Note: the PDK is modified. The flow below ran on ASAP7 with modified .lib files, in which the cells' delays, pin capacitances and power were randomly rescaled. The results are therefore not those of the original ASAP7. The other PDK files (.lef, .gds, wire RC) are unchanged.

<file path="config.mk">
export PLATFORM = asap7
export DESIGN_NAME = i_skew_feeder
export DESIGN_NICKNAME = d
export VERILOG_FILES = /design/src/rtl/i_feed_pkg.sv /design/src/rtl/i_skew_feeder_row_buffer.sv /design/src/rtl/i_skew_feeder.sv
export SDC_FILE = /design/constraint.sdc
export NUM_CORES = 2
export LEC_CHECK = 0
export CAP_MARGIN = 20
export CELL_PAD_IN_SITES_DETAIL_PLACEMENT = 0
export CELL_PAD_IN_SITES_GLOBAL_PLACEMENT = 1
export CORE_ASPECT_RATIO = 1.2
export CORE_MARGIN = 1.2
export CORE_UTILIZATION = 46
export CORNER = TC
export CTS_CLUSTER_SIZE = 14
export DETAILED_ROUTE_END_ITERATION = 8
export DONT_BUFFER_PORTS = 1
export PLACE_DENSITY = 0.88
export SLEW_MARGIN = 20
export SYNTH_ARGS = -nofsm -noshare
export SYNTH_HDL_FRONTEND = slang
export SYNTH_SLANG_ARGS = --single-unit
export TC_NLDM_LIB_FILES = /design/modified/asap7sc7p5t_AO_RVT_TT_nldm_211120.lib /design/modified/asap7sc7p5t_INVBUF_RVT_TT_nldm_220122.lib /design/modified/asap7sc7p5t_OA_RVT_TT_nldm_211120.lib /design/modified/asap7sc7p5t_SIMPLE_RVT_TT_nldm_211120.lib /design/modified/asap7sc7p5t_SEQ_RVT_TT_nldm_220123.lib
export TNS_END_PERCENT = 30
</file>
<file path="constraint.sdc">
# times in ps, capacitances in fF
create_clock -name i_clk -period 305 [get_ports i_clk]
set_clock_uncertainty 20 [all_clocks]
set_input_delay 61 -clock i_clk [delete_from_list [all_inputs] [get_ports i_clk]]
set_output_delay 61 -clock i_clk [all_outputs]
set_load 10 [all_outputs]
</file>
<file path="src/rtl/i_feed_pkg.sv">
// i_feed_pkg: shared lane format, feeder states and drain-length helper.
package i_feed_pkg;
    localparam int LANE_W = 9;
    typedef enum logic {S_LOAD, S_DRAIN} state_t;
    function automatic int drain_len(input int k_len, input int row);
        return k_len + row - 1;
    endfunction
endpackage

</file>
<file path="src/rtl/i_skew_feeder_row_buffer.sv">
// i_row_buffer: one row's K_LEN-deep tile storage, synchronous write, combinational read.
module i_row_buffer #(
    parameter int K_LEN  = 16,
    parameter int W_DATA = 8,
    parameter int AW     = 4
) (
    input  logic              i_clk,
    input  logic              i_we,
    input  logic [AW-1:0]     i_waddr,
    input  logic [W_DATA-1:0] i_wdata,
    input  logic [AW-1:0]     i_raddr,
    output logic [W_DATA-1:0] o_rdata
);
    logic [W_DATA-1:0] r_mem [K_LEN];
    always_ff @(posedge i_clk) begin
        if (i_we) r_mem[i_waddr] <= i_wdata;
    end
    assign o_rdata = r_mem[i_raddr];
endmodule

</file>
<file path="src/rtl/i_skew_feeder.sv">
// i_skew_feeder: loads a column-major ROW x K_LEN tile from a serial stream,
// then drains it into the array west edge with row r delayed r steps.
module i_skew_feeder
    import i_feed_pkg::*;
#(
    parameter int ROW    = 9,
    parameter int W_DATA = 8,
    parameter int K_LEN  = 16
) (
    input  logic                  i_clk,
    input  logic                  i_rst,
    input  logic [W_DATA-1:0]     i_data,
    input  logic                  i_data_valid,
    output logic                  o_data_ready,
    input  logic                  i_array_ready,
    output logic [ROW*LANE_W-1:0] o_data,
    output logic                  o_tile_done,
    output logic                  o_busy
);
    localparam int DRAIN_LEN = drain_len(K_LEN, ROW);
    localparam int RW = ROW > 1 ? $clog2(ROW) : 1;
    localparam int KW = K_LEN > 1 ? $clog2(K_LEN) : 1;
    localparam int TW = DRAIN_LEN > 1 ? $clog2(DRAIN_LEN) : 1;

    state_t                r_state, w_state_nxt;
    logic [RW-1:0]         r_row;
    logic [KW-1:0]         r_elem;
    logic [TW-1:0]         r_t;
    logic [ROW*LANE_W-1:0] r_data, w_data_nxt;
    logic                  r_tile_done;
    logic                  w_accept, w_last_beat, w_issue, w_last_step;

    assign w_accept    = (r_state == S_LOAD) && i_data_valid;
    assign w_last_beat = w_accept && r_row == RW'(ROW-1) && r_elem == KW'(K_LEN-1);
    assign w_issue     = (r_state == S_DRAIN) && i_array_ready;
    assign w_last_step = w_issue && r_t == TW'(DRAIN_LEN-1);

    always_comb begin
        w_state_nxt = r_state;
        w_state_nxt = r_state == S_LOAD ? (w_last_beat ? S_DRAIN : S_LOAD)
                                        : (w_last_step ? S_LOAD : S_DRAIN);
    end

    always_ff @(posedge i_clk) begin
        if (i_rst) r_state <= S_LOAD;
        else       r_state <= w_state_nxt;
    end

    always_ff @(posedge i_clk) begin
        if (i_rst) begin
            r_row       <= '0;
            r_elem      <= '0;
            r_t         <= '0;
            r_data      <= '0;
            r_tile_done <= 1'b0;
        end else begin
            if (w_accept) begin
                r_row <= r_row == RW'(ROW-1) ? '0 : r_row + 1'b1;
                if (r_row == RW'(ROW-1)) r_elem <= r_elem == KW'(K_LEN-1) ? '0 : r_elem + 1'b1;
            end
            if (w_issue) r_t <= w_last_step ? '0 : r_t + 1'b1;
            r_data      <= w_data_nxt;
            r_tile_done <= w_last_step;
        end
    end

    // Row g carries element t-g, valid only while that index lies inside the tile.
    for (genvar g = 0; g < ROW; g++) begin : g_row
        logic [TW:0]       w_diff;
        logic              w_live;
        logic [W_DATA-1:0] w_rdata;
        assign w_diff = {1'b0, r_t} - (TW+1)'(g);
        assign w_live = w_issue && r_t >= TW'(g) && w_diff < (TW+1)'(K_LEN);
        i_row_buffer #(.K_LEN(K_LEN), .W_DATA(W_DATA), .AW(KW)) u_buf (
            .i_clk  (i_clk),
            .i_we   (w_accept && r_row == RW'(g)),
            .i_waddr(r_elem),
            .i_wdata(i_data),
            .i_raddr(w_live ? KW'(w_diff) : '0),
            .o_rdata(w_rdata)
        );
        assign w_data_nxt[g*LANE_W +: LANE_W] = w_live ? {1'b1, w_rdata} : '0;
    end

    assign o_data       = r_data;
    assign o_tile_done  = r_tile_done;
    assign o_data_ready = r_state == S_LOAD;
    assign o_busy       = r_state == S_DRAIN;
endmodule

</file>
<file path="asap7_excerpts/config.mk">
# From asap7/config.mk (excerpt)
# The design's config.mk overrides what is set with ?=.
export DONT_USE_CELLS          = *x1p*_ASAP7* *xp*_ASAP7*
export DONT_USE_CELLS          += SDF* ICG*
export IO_PLACER_H             ?= M4
export IO_PLACER_V             ?= M5
export MIN_ROUTING_LAYER       ?= M2
export MIN_CLK_ROUTING_LAYER   ?= M4
export MAX_ROUTING_LAYER       ?= M7
</file>
<file path="asap7_excerpts/tech.lef">
# From asap7/lef/asap7_tech_1x_201209.lef (excerpt)
LAYER M1
  TYPE ROUTING ;
  DIRECTION VERTICAL ;
  PITCH 0.036 ;
  WIDTH 0.018 ;
END M1
LAYER M2
  TYPE ROUTING ;
  DIRECTION HORIZONTAL ;
  WIDTH 0.018 ;
  PITCH 0.045 0.036 ;
END M2
LAYER M3
  TYPE ROUTING ;
  DIRECTION VERTICAL ;
  PITCH 0.036 ;
  WIDTH 0.018 ;
END M3
LAYER M4
  TYPE ROUTING ;
  DIRECTION HORIZONTAL ;
  PITCH 0.048 ;
  WIDTH 0.024 ;
END M4
LAYER M5
  TYPE ROUTING ;
  DIRECTION VERTICAL ;
  PITCH 0.048 ;
  WIDTH 0.024 ;
END M5
LAYER M6
  TYPE ROUTING ;
  DIRECTION HORIZONTAL ;
  PITCH 0.064 ;
  WIDTH 0.032 ;
END M6
LAYER M7
  TYPE ROUTING ;
  DIRECTION VERTICAL ;
  PITCH 0.064 ;
  WIDTH 0.032 ;
  TYPE ROUTING ;
  DIRECTION VERTICAL ;
END M7
# From asap7/lef/asap7sc7p5t_28_R_1x_220121a.lef (excerpt)
SITE asap7sc7p5t
  CLASS CORE ;
  SIZE 0.054 BY 0.270 ;
END asap7sc7p5t
</file>
<file path="asap7_excerpts/setRC.tcl">
# From asap7/setRC.tcl (excerpt)
# Resistance in kohm and capacitance in fF, per um of wire. Final timing uses extracted values instead.
set_layer_rc -layer M2 -resistance 4.62311E-02 -capacitance 1.84542E-01
set_layer_rc -layer M3 -resistance 3.63251E-02 -capacitance 1.53955E-01
set_layer_rc -layer M4 -resistance 2.03083E-02 -capacitance 1.89434E-01
set_layer_rc -layer M5 -resistance 1.93005E-02 -capacitance 1.71593E-01
set_layer_rc -layer M6 -resistance 1.18619E-02 -capacitance 1.76146E-01
set_layer_rc -layer M7 -resistance 1.25311E-02 -capacitance 1.47030E-01
set_wire_rc -signal -resistance 3.23151E-02 -capacitance 1.73323E-01
set_wire_rc -clock -resistance 5.13971E-02 -capacitance 1.44549E-01
</file>
<file path="asap7_excerpts/modified/cells.lib">
/* modified .lib (not the original values) */
/* An excerpt, not the whole library; the values are the modified ones that the flow read. It holds,
   for a selection of cell families, the type with the most instances after synthesis. Some cells of
   the worst setup path after synthesis are included. Delay tables are given for some arcs of that
   path, cut to the rows and columns near its slews and loads. Where several tables fit an arc's
   edges, the slowest sets its delay; tables that set no delay on this path are left out. Further
   tables are examples, with their first few index points only. Units and nominal conditions, the
   same in each file, are given once. Other cells, attributes and tables are omitted. */
/* /design/modified/asap7sc7p5t_AO_RVT_TT_nldm_211120.lib (modified) */
library (asap7sc7p5t_AO_RVT_TT_nldm_211120) {
  delay_model : table_lookup;
  capacitive_load_unit (1,ff);
  leakage_power_unit : "1pW";
  time_unit : "1ps";
  voltage_unit : "1V";
  input_threshold_pct_fall : 50;
  input_threshold_pct_rise : 50;
  nom_voltage : 0.7;
  output_threshold_pct_fall : 50;
  output_threshold_pct_rise : 50;
  slew_lower_threshold_pct_fall : 10;
  slew_lower_threshold_pct_rise : 10;
  slew_upper_threshold_pct_fall : 90;
  slew_upper_threshold_pct_rise : 90;
  lu_table_template (delay_template_7x7_x1) {
    variable_1 : input_net_transition;
    variable_2 : total_output_net_capacitance;
  }
  power_lut_template (power_template_7x7_x1) {
    variable_1 : input_transition_time;
    variable_2 : total_output_net_capacitance;
  }
  cell (AO21x1_ASAP7_75t_R) {
    area : 0.08748;
    leakage_power () {
      value : 186.853;
    }
    pin (Y) {
      direction : output;
      function : "(A1 * A2) + (B)";
      max_capacitance : 46.08;
      internal_power () {
        related_pin : "B";
        when : "(!A1 * !A2)";
        rise_power (power_template_7x7_x1) {
          index_1 ("5, 10, 20");
          index_2 ("0.72, 1.44, 2.88");
          values ( \
            "0.113201, 0.117741, 0.121458", \
            "0.108541, 0.112825, 0.116679", \
            "0.103976, 0.107587, 0.11245" \
          );
        }
      }
    }
    pin (A1) {
      direction : input;
      capacitance : 0.45594;
      rise_capacitance : 0.45594;
      fall_capacitance : 0.448933;
    }
    pin (A2) {
      direction : input;
      capacitance : 0.467416;
      rise_capacitance : 0.467416;
      fall_capacitance : 0.46708;
    }
    pin (B) {
      direction : input;
      capacitance : 0.468004;
      rise_capacitance : 0.462898;
      fall_capacitance : 0.468004;
    }
  }
  cell (AOI211x1_ASAP7_75t_R) {
    area : 0.17496;
    pin (Y) {
      direction : output;
      function : "(!A1 * !B * !C) + (!A2 * !B * !C)";
      max_capacitance : 46.08;
      timing () {
        related_pin : "B";
        timing_sense : negative_unate;
        timing_type : combinational;
        when : "(!A1 * A2 * !C)";
        cell_rise (delay_template_7x7_x1) {
          index_1 ("10, 20");
          index_2 ("0.72, 1.44");
          values ( \
            "14.6314, 19.0283", \
            "17.1937, 21.6397" \
          );
        }
      }
    }
    pin (A1) {
      direction : input;
      capacitance : 0.673509;
      rise_capacitance : 0.666956;
      fall_capacitance : 0.673509;
    }
    pin (A2) {
      direction : input;
      capacitance : 0.742148;
      rise_capacitance : 0.729205;
      fall_capacitance : 0.742148;
    }
    pin (B) {
      direction : input;
      capacitance : 0.722151;
      rise_capacitance : 0.71091;
      fall_capacitance : 0.722151;
    }
    pin (C) {
      direction : input;
      capacitance : 0.790636;
      rise_capacitance : 0.790636;
      fall_capacitance : 0.790078;
    }
  }
}
/* /design/modified/asap7sc7p5t_INVBUF_RVT_TT_nldm_220122.lib (modified) */
library (asap7sc7p5t_INVBUF_RVT_TT_nldm_211120) {
  lu_table_template (delay_template_7x7_x1) {
    variable_1 : input_net_transition;
    variable_2 : total_output_net_capacitance;
  }
  cell (BUFx2_ASAP7_75t_R) {
    area : 0.0729;
    leakage_power () {
      value : 192.361;
    }
    pin (Y) {
      direction : output;
      function : "A";
      max_capacitance : 92.16;
    }
    pin (A) {
      direction : input;
      capacitance : 0.496879;
      rise_capacitance : 0.496879;
      fall_capacitance : 0.496834;
    }
  }
  cell (BUFx3_ASAP7_75t_R) {
    area : 0.08748;
    pin (Y) {
      direction : output;
      function : "A";
      max_capacitance : 92.16;
      timing () {
        related_pin : "A";
        timing_sense : positive_unate;
        timing_type : combinational;
        cell_rise (delay_template_7x7_x1) {
          index_1 ("80, 160");
          index_2 ("5.76, 11.52");
          values ( \
            "30.0642, 36.0717", \
            "37.5168, 43.5379" \
          );
        }
      }
    }
    pin (A) {
      direction : input;
      capacitance : 0.585519;
      rise_capacitance : 0.585519;
      fall_capacitance : 0.585496;
    }
  }
  cell (INVx1_ASAP7_75t_R) {
    area : 0.04374;
    leakage_power () {
      value : 84.9236;
    }
    pin (Y) {
      direction : output;
      function : "!A";
      max_capacitance : 46.08;
    }
    pin (A) {
      direction : input;
      capacitance : 0.737714;
      rise_capacitance : 0.737714;
      fall_capacitance : 0.73738;
    }
  }
  cell (INVx2_ASAP7_75t_R) {
    area : 0.05832;
    pin (Y) {
      direction : output;
      function : "!A";
      max_capacitance : 92.16;
      timing () {
        related_pin : "A";
        timing_sense : negative_unate;
        timing_type : combinational;
        cell_fall (delay_template_7x7_x1) {
          index_1 ("10, 20");
          index_2 ("11.52, 23.04, 46.08");
          values ( \
            "13.6138, 24.2328, 45.5647", \
            "15.6346, 26.3011, 47.6034" \
          );
        }
      }
    }
    pin (A) {
      direction : input;
      capacitance : 1.41944;
      rise_capacitance : 1.41944;
      fall_capacitance : 1.41802;
    }
  }
}
/* /design/modified/asap7sc7p5t_OA_RVT_TT_nldm_211120.lib (modified) */
library (asap7sc7p5t_OA_RVT_TT_nldm_211120) {
  lu_table_template (delay_template_7x7_x1) {
    variable_1 : input_net_transition;
    variable_2 : total_output_net_capacitance;
  }
  cell (OA211x2_ASAP7_75t_R) {
    area : 0.11664;
    pin (Y) {
      direction : output;
      function : "(A1 * B * C) + (A2 * B * C)";
      max_capacitance : 92.16;
      timing () {
        related_pin : "B";
        timing_sense : positive_unate;
        timing_type : combinational;
        when : "(A1 * A2 * C)";
        cell_fall (delay_template_7x7_x1) {
          index_1 ("5, 10, 20, 40");
          index_2 ("1.44, 2.88");
          values ( \
            "38.2481, 42.618", \
            "40.1506, 44.5571", \
            "43.748, 48.1333", \
            "52.0233, 56.3506" \
          );
        }
      }
    }
    pin (A1) {
      direction : input;
      capacitance : 0.463687;
      rise_capacitance : 0.458967;
      fall_capacitance : 0.463687;
    }
    pin (A2) {
      direction : input;
      capacitance : 0.491063;
      rise_capacitance : 0.490818;
      fall_capacitance : 0.491063;
    }
    pin (B) {
      direction : input;
      capacitance : 0.374121;
      rise_capacitance : 0.374121;
      fall_capacitance : 0.368172;
    }
    pin (C) {
      direction : input;
      capacitance : 0.384231;
      rise_capacitance : 0.384231;
      fall_capacitance : 0.376063;
    }
  }
  cell (OA21x2_ASAP7_75t_R) {
    area : 0.10206;
    leakage_power () {
      value : 224.056;
    }
    pin (Y) {
      direction : output;
      function : "(A1 * B) + (A2 * B)";
      max_capacitance : 92.16;
    }
    pin (A1) {
      direction : input;
      capacitance : 0.52695;
      rise_capacitance : 0.519788;
      fall_capacitance : 0.52695;
    }
    pin (A2) {
      direction : input;
      capacitance : 0.555646;
      rise_capacitance : 0.554728;
      fall_capacitance : 0.555646;
    }
    pin (B) {
      direction : input;
      capacitance : 0.544021;
      rise_capacitance : 0.544021;
      fall_capacitance : 0.536855;
    }
  }
}
/* /design/modified/asap7sc7p5t_SIMPLE_RVT_TT_nldm_211120.lib (modified) */
library (asap7sc7p5t_SIMPLE_RVT_TT_nldm_211120) {
  lu_table_template (delay_template_7x7_x1) {
    variable_1 : input_net_transition;
    variable_2 : total_output_net_capacitance;
  }
  power_lut_template (power_template_7x7_x1) {
    variable_1 : input_transition_time;
    variable_2 : total_output_net_capacitance;
  }
  cell (AND2x2_ASAP7_75t_R) {
    area : 0.08748;
    leakage_power () {
      value : 179.743;
    }
    pin (Y) {
      direction : output;
      function : "(A * B)";
      max_capacitance : 92.16;
      timing () {
        related_pin : "A";
        timing_sense : positive_unate;
        timing_type : combinational;
        cell_fall (delay_template_7x7_x1) {
          index_1 ("20, 40");
          index_2 ("1.44, 2.88, 5.76");
          values ( \
            "15.506, 17.4042, 20.6232", \
            "19.5567, 21.5096, 24.7603" \
          );
        }
      }
    }
    pin (A) {
      direction : input;
      capacitance : 0.376994;
      rise_capacitance : 0.376994;
      fall_capacitance : 0.36668;
    }
    pin (B) {
      direction : input;
      capacitance : 0.410531;
      rise_capacitance : 0.410299;
      fall_capacitance : 0.410531;
    }
  }
  cell (NAND2x1_ASAP7_75t_R) {
    area : 0.08748;
    leakage_power () {
      value : 92.1479;
    }
    pin (Y) {
      direction : output;
      function : "(!A) + (!B)";
      max_capacitance : 46.08;
      timing () {
        related_pin : "A";
        timing_sense : negative_unate;
        timing_type : combinational;
        cell_rise (delay_template_7x7_x1) {
          index_1 ("5, 10");
          index_2 ("0.72, 1.44");
          values ( \
            "9.6507, 12.4074", \
            "11.246, 14.0932" \
          );
        }
      }
    }
    pin (A) {
      direction : input;
      capacitance : 1.01989;
      rise_capacitance : 1.01989;
      fall_capacitance : 0.98259;
    }
    pin (B) {
      direction : input;
      capacitance : 1.02004;
      rise_capacitance : 1.01851;
      fall_capacitance : 1.02004;
    }
  }
  cell (NOR2x1_ASAP7_75t_R) {
    area : 0.08748;
    leakage_power () {
      value : 122.274;
    }
    pin (Y) {
      direction : output;
      function : "(!A * !B)";
      max_capacitance : 46.08;
      timing () {
        related_pin : "A";
        timing_sense : negative_unate;
        timing_type : combinational;
        cell_rise (delay_template_7x7_x1) {
          index_1 ("5, 10, 20");
          index_2 ("0.72, 1.44, 2.88");
          values ( \
            "7.02708, 9.15136, 13.3362", \
            "8.16553, 10.3066, 14.5132", \
            "9.97305, 12.3555, 16.5847" \
          );
        }
      }
      internal_power () {
        related_pin : "B";
        rise_power (power_template_7x7_x1) {
          index_1 ("5, 10, 20");
          index_2 ("0.72, 1.44");
          values ( \
            "0.285101, 0.290689", \
            "0.276062, 0.28466", \
            "0.269856, 0.274438" \
          );
        }
      }
    }
    pin (A) {
      direction : input;
      capacitance : 0.801088;
      rise_capacitance : 0.770994;
      fall_capacitance : 0.801088;
    }
    pin (B) {
      direction : input;
      capacitance : 0.813744;
      rise_capacitance : 0.813744;
      fall_capacitance : 0.811768;
    }
  }
  cell (OR3x1_ASAP7_75t_R) {
    area : 0.08748;
    leakage_power () {
      value : 111.629;
    }
    pin (Y) {
      direction : output;
      function : "(A) + (B) + (C)";
      max_capacitance : 46.08;
      timing () {
        related_pin : "C";
        timing_sense : positive_unate;
        timing_type : combinational;
        cell_fall (delay_template_7x7_x1) {
          index_1 ("10, 20");
          index_2 ("0.72, 1.44");
          values ( \
            "20.9333, 23.523", \
            "22.437, 25.0231" \
          );
        }
      }
    }
    pin (A) {
      direction : input;
      capacitance : 0.461377;
      rise_capacitance : 0.461377;
      fall_capacitance : 0.459741;
    }
    pin (B) {
      direction : input;
      capacitance : 0.431388;
      rise_capacitance : 0.42256;
      fall_capacitance : 0.431388;
    }
    pin (C) {
      direction : input;
      capacitance : 0.431611;
      rise_capacitance : 0.421959;
      fall_capacitance : 0.431611;
    }
  }
  cell (XNOR2x2_ASAP7_75t_R) {
    area : 0.16038;
    leakage_power () {
      value : 428.132;
    }
    pin (Y) {
      direction : output;
      function : "(A * B) + (!A * !B)";
      max_capacitance : 92.16;
      timing () {
        related_pin : "A";
        timing_sense : positive_unate;
        timing_type : combinational;
        when : "B";
        cell_rise (delay_template_7x7_x1) {
          index_1 ("5, 10, 20");
          index_2 ("1.44, 2.88, 5.76");
          values ( \
            "24.3551, 28.4654, 35.524", \
            "25.6392, 29.7489, 36.809", \
            "28.1395, 32.2357, 39.2694" \
          );
        }
      }
    }
    pin (A) {
      direction : input;
      capacitance : 0.758671;
      rise_capacitance : 0.755347;
      fall_capacitance : 0.758671;
    }
    pin (B) {
      direction : input;
      capacitance : 0.733471;
      rise_capacitance : 0.733471;
      fall_capacitance : 0.651901;
    }
  }
}
/* /design/modified/asap7sc7p5t_SEQ_RVT_TT_nldm_220123.lib (modified) */
library (asap7sc7p5t_SEQ_RVT_TT_nldm_220123) {
  lu_table_template (delay_template_7x7) {
    variable_1 : input_net_transition;
    variable_2 : total_output_net_capacitance;
  }
  power_lut_template (passive_power_template_7x1) {
    variable_1 : input_transition_time;
  }
  cell (DFFHQNx1_ASAP7_75t_R) {
    area : 0.2916;
    leakage_power () {
      value : 243.521;
    }
    pin (QN) {
      direction : output;
      function : "IQN";
      max_capacitance : 46.08;
      timing () {
        related_pin : "CLK";
        timing_sense : non_unate;
        timing_type : rising_edge;
        cell_rise (delay_template_7x7) {
          index_1 ("5, 10");
          index_2 ("2.88, 5.76, 11.52");
          values ( \
            "59.098, 72.2725, 95.6708", \
            "60.8135, 73.9863, 97.3847" \
          );
        }
      }
    }
    pin (CLK) {
      direction : input;
      capacitance : 0.417768;
      rise_capacitance : 0.417531;
      fall_capacitance : 0.417768;
      internal_power () {
        when : "(!D * !QN)";
        fall_power (passive_power_template_7x1) {
          index_1 ("5, 10, 20");
          values ( \
            "0.476285, 0.473436, 0.46854" \
          );
        }
      }
    }
    pin (D) {
      direction : input;
      capacitance : 0.491763;
      rise_capacitance : 0.491763;
      fall_capacitance : 0.489021;
    }
    ff (IQN,IQNN) {
      clocked_on : "CLK";
      next_state : "!D";
    }
  }
}
</file>
# results with the modified .lib
# [The excerpt's cells in the synthesized netlist]
[synth_cell_usage] lib_cell="DFFHQNx1" n=1248 area_um2=363.917
[synth_cell_usage] lib_cell="AO21x1" n=1215 area_um2=106.288
[synth_cell_usage] lib_cell="NOR2x1" n=1042 area_um2=91.154
[synth_cell_usage] lib_cell="BUFx2" n=567 area_um2=41.334
[synth_cell_usage] lib_cell="OA21x2" n=392 area_um2=40.008
[synth_cell_usage] lib_cell="AND2x2" n=392 area_um2=34.292
[synth_cell_usage] lib_cell="NAND2x1" n=222 area_um2=19.421
[synth_cell_usage] lib_cell="INVx1" n=144 area_um2=6.299
[synth_cell_usage] lib_cell="OR3x1" n=141 area_um2=12.335
[synth_cell_usage] lib_cell="OA211x2" n=123 area_um2=14.347
[synth_cell_usage] lib_cell="BUFx3" n=18 area_um2=1.575
[synth_cell_usage] lib_cell="XNOR2x2" n=14 area_um2=2.245
[synth_cell_usage] lib_cell="AOI211x1" n=4 area_um2=0.700
[synth_cell_usage] lib_cell="INVx2" n=1 area_um2=0.058
[synth_cell_usage] lib_cell="types not in the excerpt (24)" n=758 area_um2=93.662
[synth_cell_usage] lib_cell="total" n=6281 area_um2=827.634

# [Worst setup path after synthesis, arc by arc]
# No wires, ideal clock.
[synth_path_start] path_kind="reg2reg" launch_clk_at_ps=0.0
[synth_path_arcs] lib_cell="DFFHQNx1" arc="CLK -> QN" edges="rise -> rise" in_slew_ps=0.0 fanout=2 output_load_fF=10.59 cell_delay_ps=90.2
[synth_path_arcs] lib_cell="BUFx3" arc="A -> Y" edges="rise -> rise" in_slew_ps=99.8 fanout=10 output_load_fF=6.59 cell_delay_ps=32.8
[synth_path_arcs] lib_cell="INVx2" arc="A -> Y" edges="rise -> fall" in_slew_ps=19.5 fanout=9 output_load_fF=14.01 cell_delay_ps=17.8
[synth_path_arcs] lib_cell="AND2x2" arc="A -> Y" edges="fall -> fall" in_slew_ps=27.9 fanout=2 output_load_fF=0.96 cell_delay_ps=16.5
[synth_path_arcs] lib_cell="BUFx2" arc="A -> Y" edges="fall -> fall" in_slew_ps=5.4 fanout=10 output_load_fF=7.14 cell_delay_ps=22.2
[synth_path_arcs] lib_cell="OA21x2" arc="B -> Y" edges="fall -> fall" in_slew_ps=21.4 fanout=4 output_load_fF=2.08 cell_delay_ps=26.2
[synth_path_arcs] lib_cell="BUFx3" arc="A -> Y" edges="fall -> fall" in_slew_ps=14.7 fanout=10 output_load_fF=4.54 cell_delay_ps=18.6
[synth_path_arcs] lib_cell="OA211x2" arc="B -> Y" edges="fall -> fall" in_slew_ps=11.3 fanout=1 output_load_fF=0.43 cell_delay_ps=37.5
[synth_path_arcs] lib_cell="OR3x1" arc="C -> Y" edges="fall -> fall" in_slew_ps=13.2 fanout=1 output_load_fF=0.37 cell_delay_ps=20.2
[synth_path_arcs] lib_cell="OA211x2" arc="B -> Y" edges="fall -> fall" in_slew_ps=6.9 fanout=1 output_load_fF=0.72 cell_delay_ps=36.8
[synth_path_arcs] lib_cell="AOI211x1" arc="B -> Y" edges="fall -> rise" in_slew_ps=14.3 fanout=1 output_load_fF=0.49 cell_delay_ps=14.3
[synth_path_end] arrival_time_ps=333.1 required_ps=263.9 slack_ps=-69.1

# results with the modified .lib
==> summary.md <==
| Metric | Value |
|---|---|
| Die height | 48.9 µm |
| Critical Path RT | 341 ps |
| Seq pwr share | 42.3% |
| Worst hold stages | 1 |
| IO buf count | 0 |
| Most frequent CP cell | BUFx6f |
| Violated checks | setup timing |
| Peak supply drop | 7.69 mV |
| Setup WS post-layout | -37.3 ps |
| GRT Total Usage | 11.2% |
| Clock Path Buffers | 3 |
| Clk pin slew, worst setup/hold paths | 11 ps |
| CTS H-Tree Depth | 3 |
| DRC viols | 0 |
| Endpoints failing hold | 0 |
| Internal power | 0.00808 W |
| Post-synthesis net count | 6,293 |
| Slew Viols, Final | 0 |
| Die area | 2010 µm² |
| DRT iter0 DRCs | 1,480 |
| CTS Root Cell | BUFx16f |
| CTS tree | done |
| Critical Path Max Stage Delay | 74 ps |
| Reg2Reg Depth | 9 |
| Design area | 885 µm² |
| Setup tns final | -1969 ps |
| Avg Cell Area, Syn | 0.132 µm² |
| Crit-path max FO | 32 |
| Worst setup path category | reg -> reg |
| RSZ-0062 raised after global routing | true |
| Die X | 41.1 µm |
| Measured slew at the worst slew-check pin | 287 ps |
| Initial Util | 46.4% |
| Mapped Cells | 6,281 |
| Gate power share | 3.3% |
| WP buf/inv | 5 |
| P_leak | 1250 nW |
| CTS Buf Count | 99 |
| Cells along the critical path | BUFx6f, BUFx3, BUFx6f, BUFx16f, AO21x1, BUFx6f, AO32x1, AO32x1, OAI22x1 |
| Cell Area, Placed | 829 µm² |
| Core area | 1790 µm² |
| Num rows | 171 |
| Critical path's slowest cell | DFFHQNx3 |
| Layout cell share with drive strength beyond 1 | 24.4% |
| Routability cong. | 0.584 |
| Switching power | 0.00184 W |
| Sw frac | 18.5% |
| WL/cell | 2.96 µm |
| Vias per cell | 8.60 |
| Max-slew headroom | 10.3% |
| Status | finished, violations left |
| Commonest cells after routing, fill and taps aside | DFFHQNx1 (1,245), AO21x1 (1,214), NOR2x1 (1,042) |
| Commonest non-fill, non-tap cell in the layout | DFFHQNx1 |
| Clock period minus worst slack | 342 ps |
| Worst min path class | in -> reg |
| CP endpoint kind | flop |
| Post-route ant nets | 0 |
| DP Wirelength | 11,900 µm |
| Crit path max-delay family | compound AO/OA/AOI/OAI gates |
| Critical path depth | 9 |
| Synth unique cells | 38 |
| Final #Nets | 6,148 |
| Pin count of the biggest net entering global routing | 137 |
| Synth Register Bits | 1,248 |
| Pwr Total | 0.00992 W |
| First-pass DRT Iterations | 4 |
| Number of max-cap violations | 0 |
| Diode count | 0 |
| Clock power frac | 54.3% |
| Worst EP arrival | 378 ps |
| Flop2flop setup slack | -37 ps |
| Startpoint types | flop |
| Final setup fails | 74 |
| Vias in the first global route | 49,400 |
| Mapped Area | 828 µm² |
| Fmax | 2920 MHz |
| Power per cell area | 11,200 nW/µm² |
| Post-synthesis sequential area ratio | 44.0% |
| Yosys warns | 1 |
| Clock tree sinks | 1,248 |
| Syn-to-layout area delta | 6.94% |
| First-pass GRT wire length | 28,700 µm |
| IO Count | 96 |
| Clk Latency, worst-skew pair | 73 ps |
| GRT overflow | 0 |
| Period utilisation layout | 112% |
| DR vias | 56,600 |
| WL final | 19,500 µm |
## Yosys cell counts
library cell / instances / area share [%]
AND5x1: 1 / 0.014
OA222x2: 15 / 0.32
OAI22x1: 64 / 1.1
XNOR2x1: 2 / 0.042
DFFHQNx1: 1248 / 44
BUFx6f: 4 / 0.070
AND2x2: 392 / 4.1
OR3x1: 141 / 1.5
INVx1: 144 / 0.76
INVx2: 1 / 0.0070
BUFx12f: 1 / 0.032
XOR2x2: 1 / 0.019
OA211x2: 123 / 1.7
OAI21x1: 77 / 1.1
AO32x1: 141 / 2.0
NOR2x2: 1 / 0.018
OA21x2: 392 / 4.8
XNOR2x2: 14 / 0.27
NOR3x1: 1 / 0.019
AO22x1: 22 / 0.35
OA22x2: 10 / 0.18
NAND3x1: 15 / 0.29
AO21x1: 1215 / 13
BUFx2: 567 / 5.0
AO22x2: 1 / 0.018
AOI21x1: 78 / 1.1
AND4x1: 58 / 0.72
OR2x2: 52 / 0.55
AO221x1: 154 / 2.7
AND3x1: 54 / 0.57
NAND2x1: 222 / 2.3
OR4x1: 2 / 0.025
AOI211x1: 4 / 0.085
NOR2x1: 1042 / 11
NAND2x2: 2 / 0.035
OA31x2: 1 / 0.026
AOI22x1: 1 / 0.018
BUFx3: 18 / 0.19
## state kept, by name, indices dropped and copies added, names as in the netlist
register / cells
g_row.u_buf.r_mem: 1152
o_busy: 1
o_data: 81
o_tile_done: 1
r_elem: 4
r_row: 4
r_t: 5
## cell families (layout without fill, tap and decap cells)
kind of cell              count (synthesis)  count (layout)  share of synthesized area, %
DFF                                    1248            1248                          44.0
xor gates and xnor gates                 17              17                         0.333
buffers and inverters                   735             606                          6.05
and+or+nand+nor                        1983            1985                          21.2
AOI/OAI and AO/OA                      2298            2298                          28.4
## power groups by stage
stage          Combinational [W]  Sequential [W]  Clock, W
6_report                0.000331         0.00420   0.00539
5_1_grt                 0.000344         0.00420   0.00555
3_5_place_dp            0.000281         0.00428         0
3_3_place_gp            0.000280         0.00428         0
4_1_cts                 0.000307         0.00420   0.00540
2_1_floorplan           0.000335         0.00428         0
## layout make-up
class                      count  area [µm²]
timing repair buffer         342        39.9
tap                          428        12.5
clock inverter                 6        2.01
inverter                     145        6.49
clock buffer                 113        44.0
fill                        8224         900
sequential                  1248         364
multi-input combinational   4300         416
## path summary, 6_finish.rpt
kind,from,end
max,r_t[0],o_data[15]
min,i_data[7],g_row[1].u_buf.r_mem[3][7]
max reg2reg,r_t[0],o_data[15]
min reg2reg,g_row[2].u_buf.r_mem[15][7],g_row[2].u_buf.r_mem[15][7]
## repair_timing
item	in CTS	in global routing
cloned	6	7
setup buffers	10	9
endpoints found under the hold margin	214	0
pin swaps	54	72
setup endpoints to repair	75	150
resized for setup	39	51
hold buffers	29	0
## through the flow
| step | utilization (%) | setup slack (ps) | hold slack (ps) | cells |
|---|---|---|---|---|
| finish | 49.6 | -37.3 | 9.91 | 6582 |
| global route | 49.6 | -41.8 | 0.320 | 6582 |
| CTS | 49.3 | -31.5 | 0.256 | 6564 |
| detailed placement | 46.4 | -40.8 | 40.7 | 6400 |
| global placement | 46.4 | -38.8 | 39.8 | 6400 |
| floorplan | - | -30.9 | 38.8 | 6281 |
## per-layer routing
metal | global-route usage (%) | vias to the layer above | wire, µm
M3 | 23.2 | 3539 | 9650
M6 | 0 | 0 | 0
M4 | 2.05 | 281 | 2070
M1 | - | 21300 | -
M2 | 26.9 | 31400 | 7380
M5 | 1.95 | 0 | 387
M7 | 0 | - | 0
Note: power is estimated with default switching activity, not from simulation.
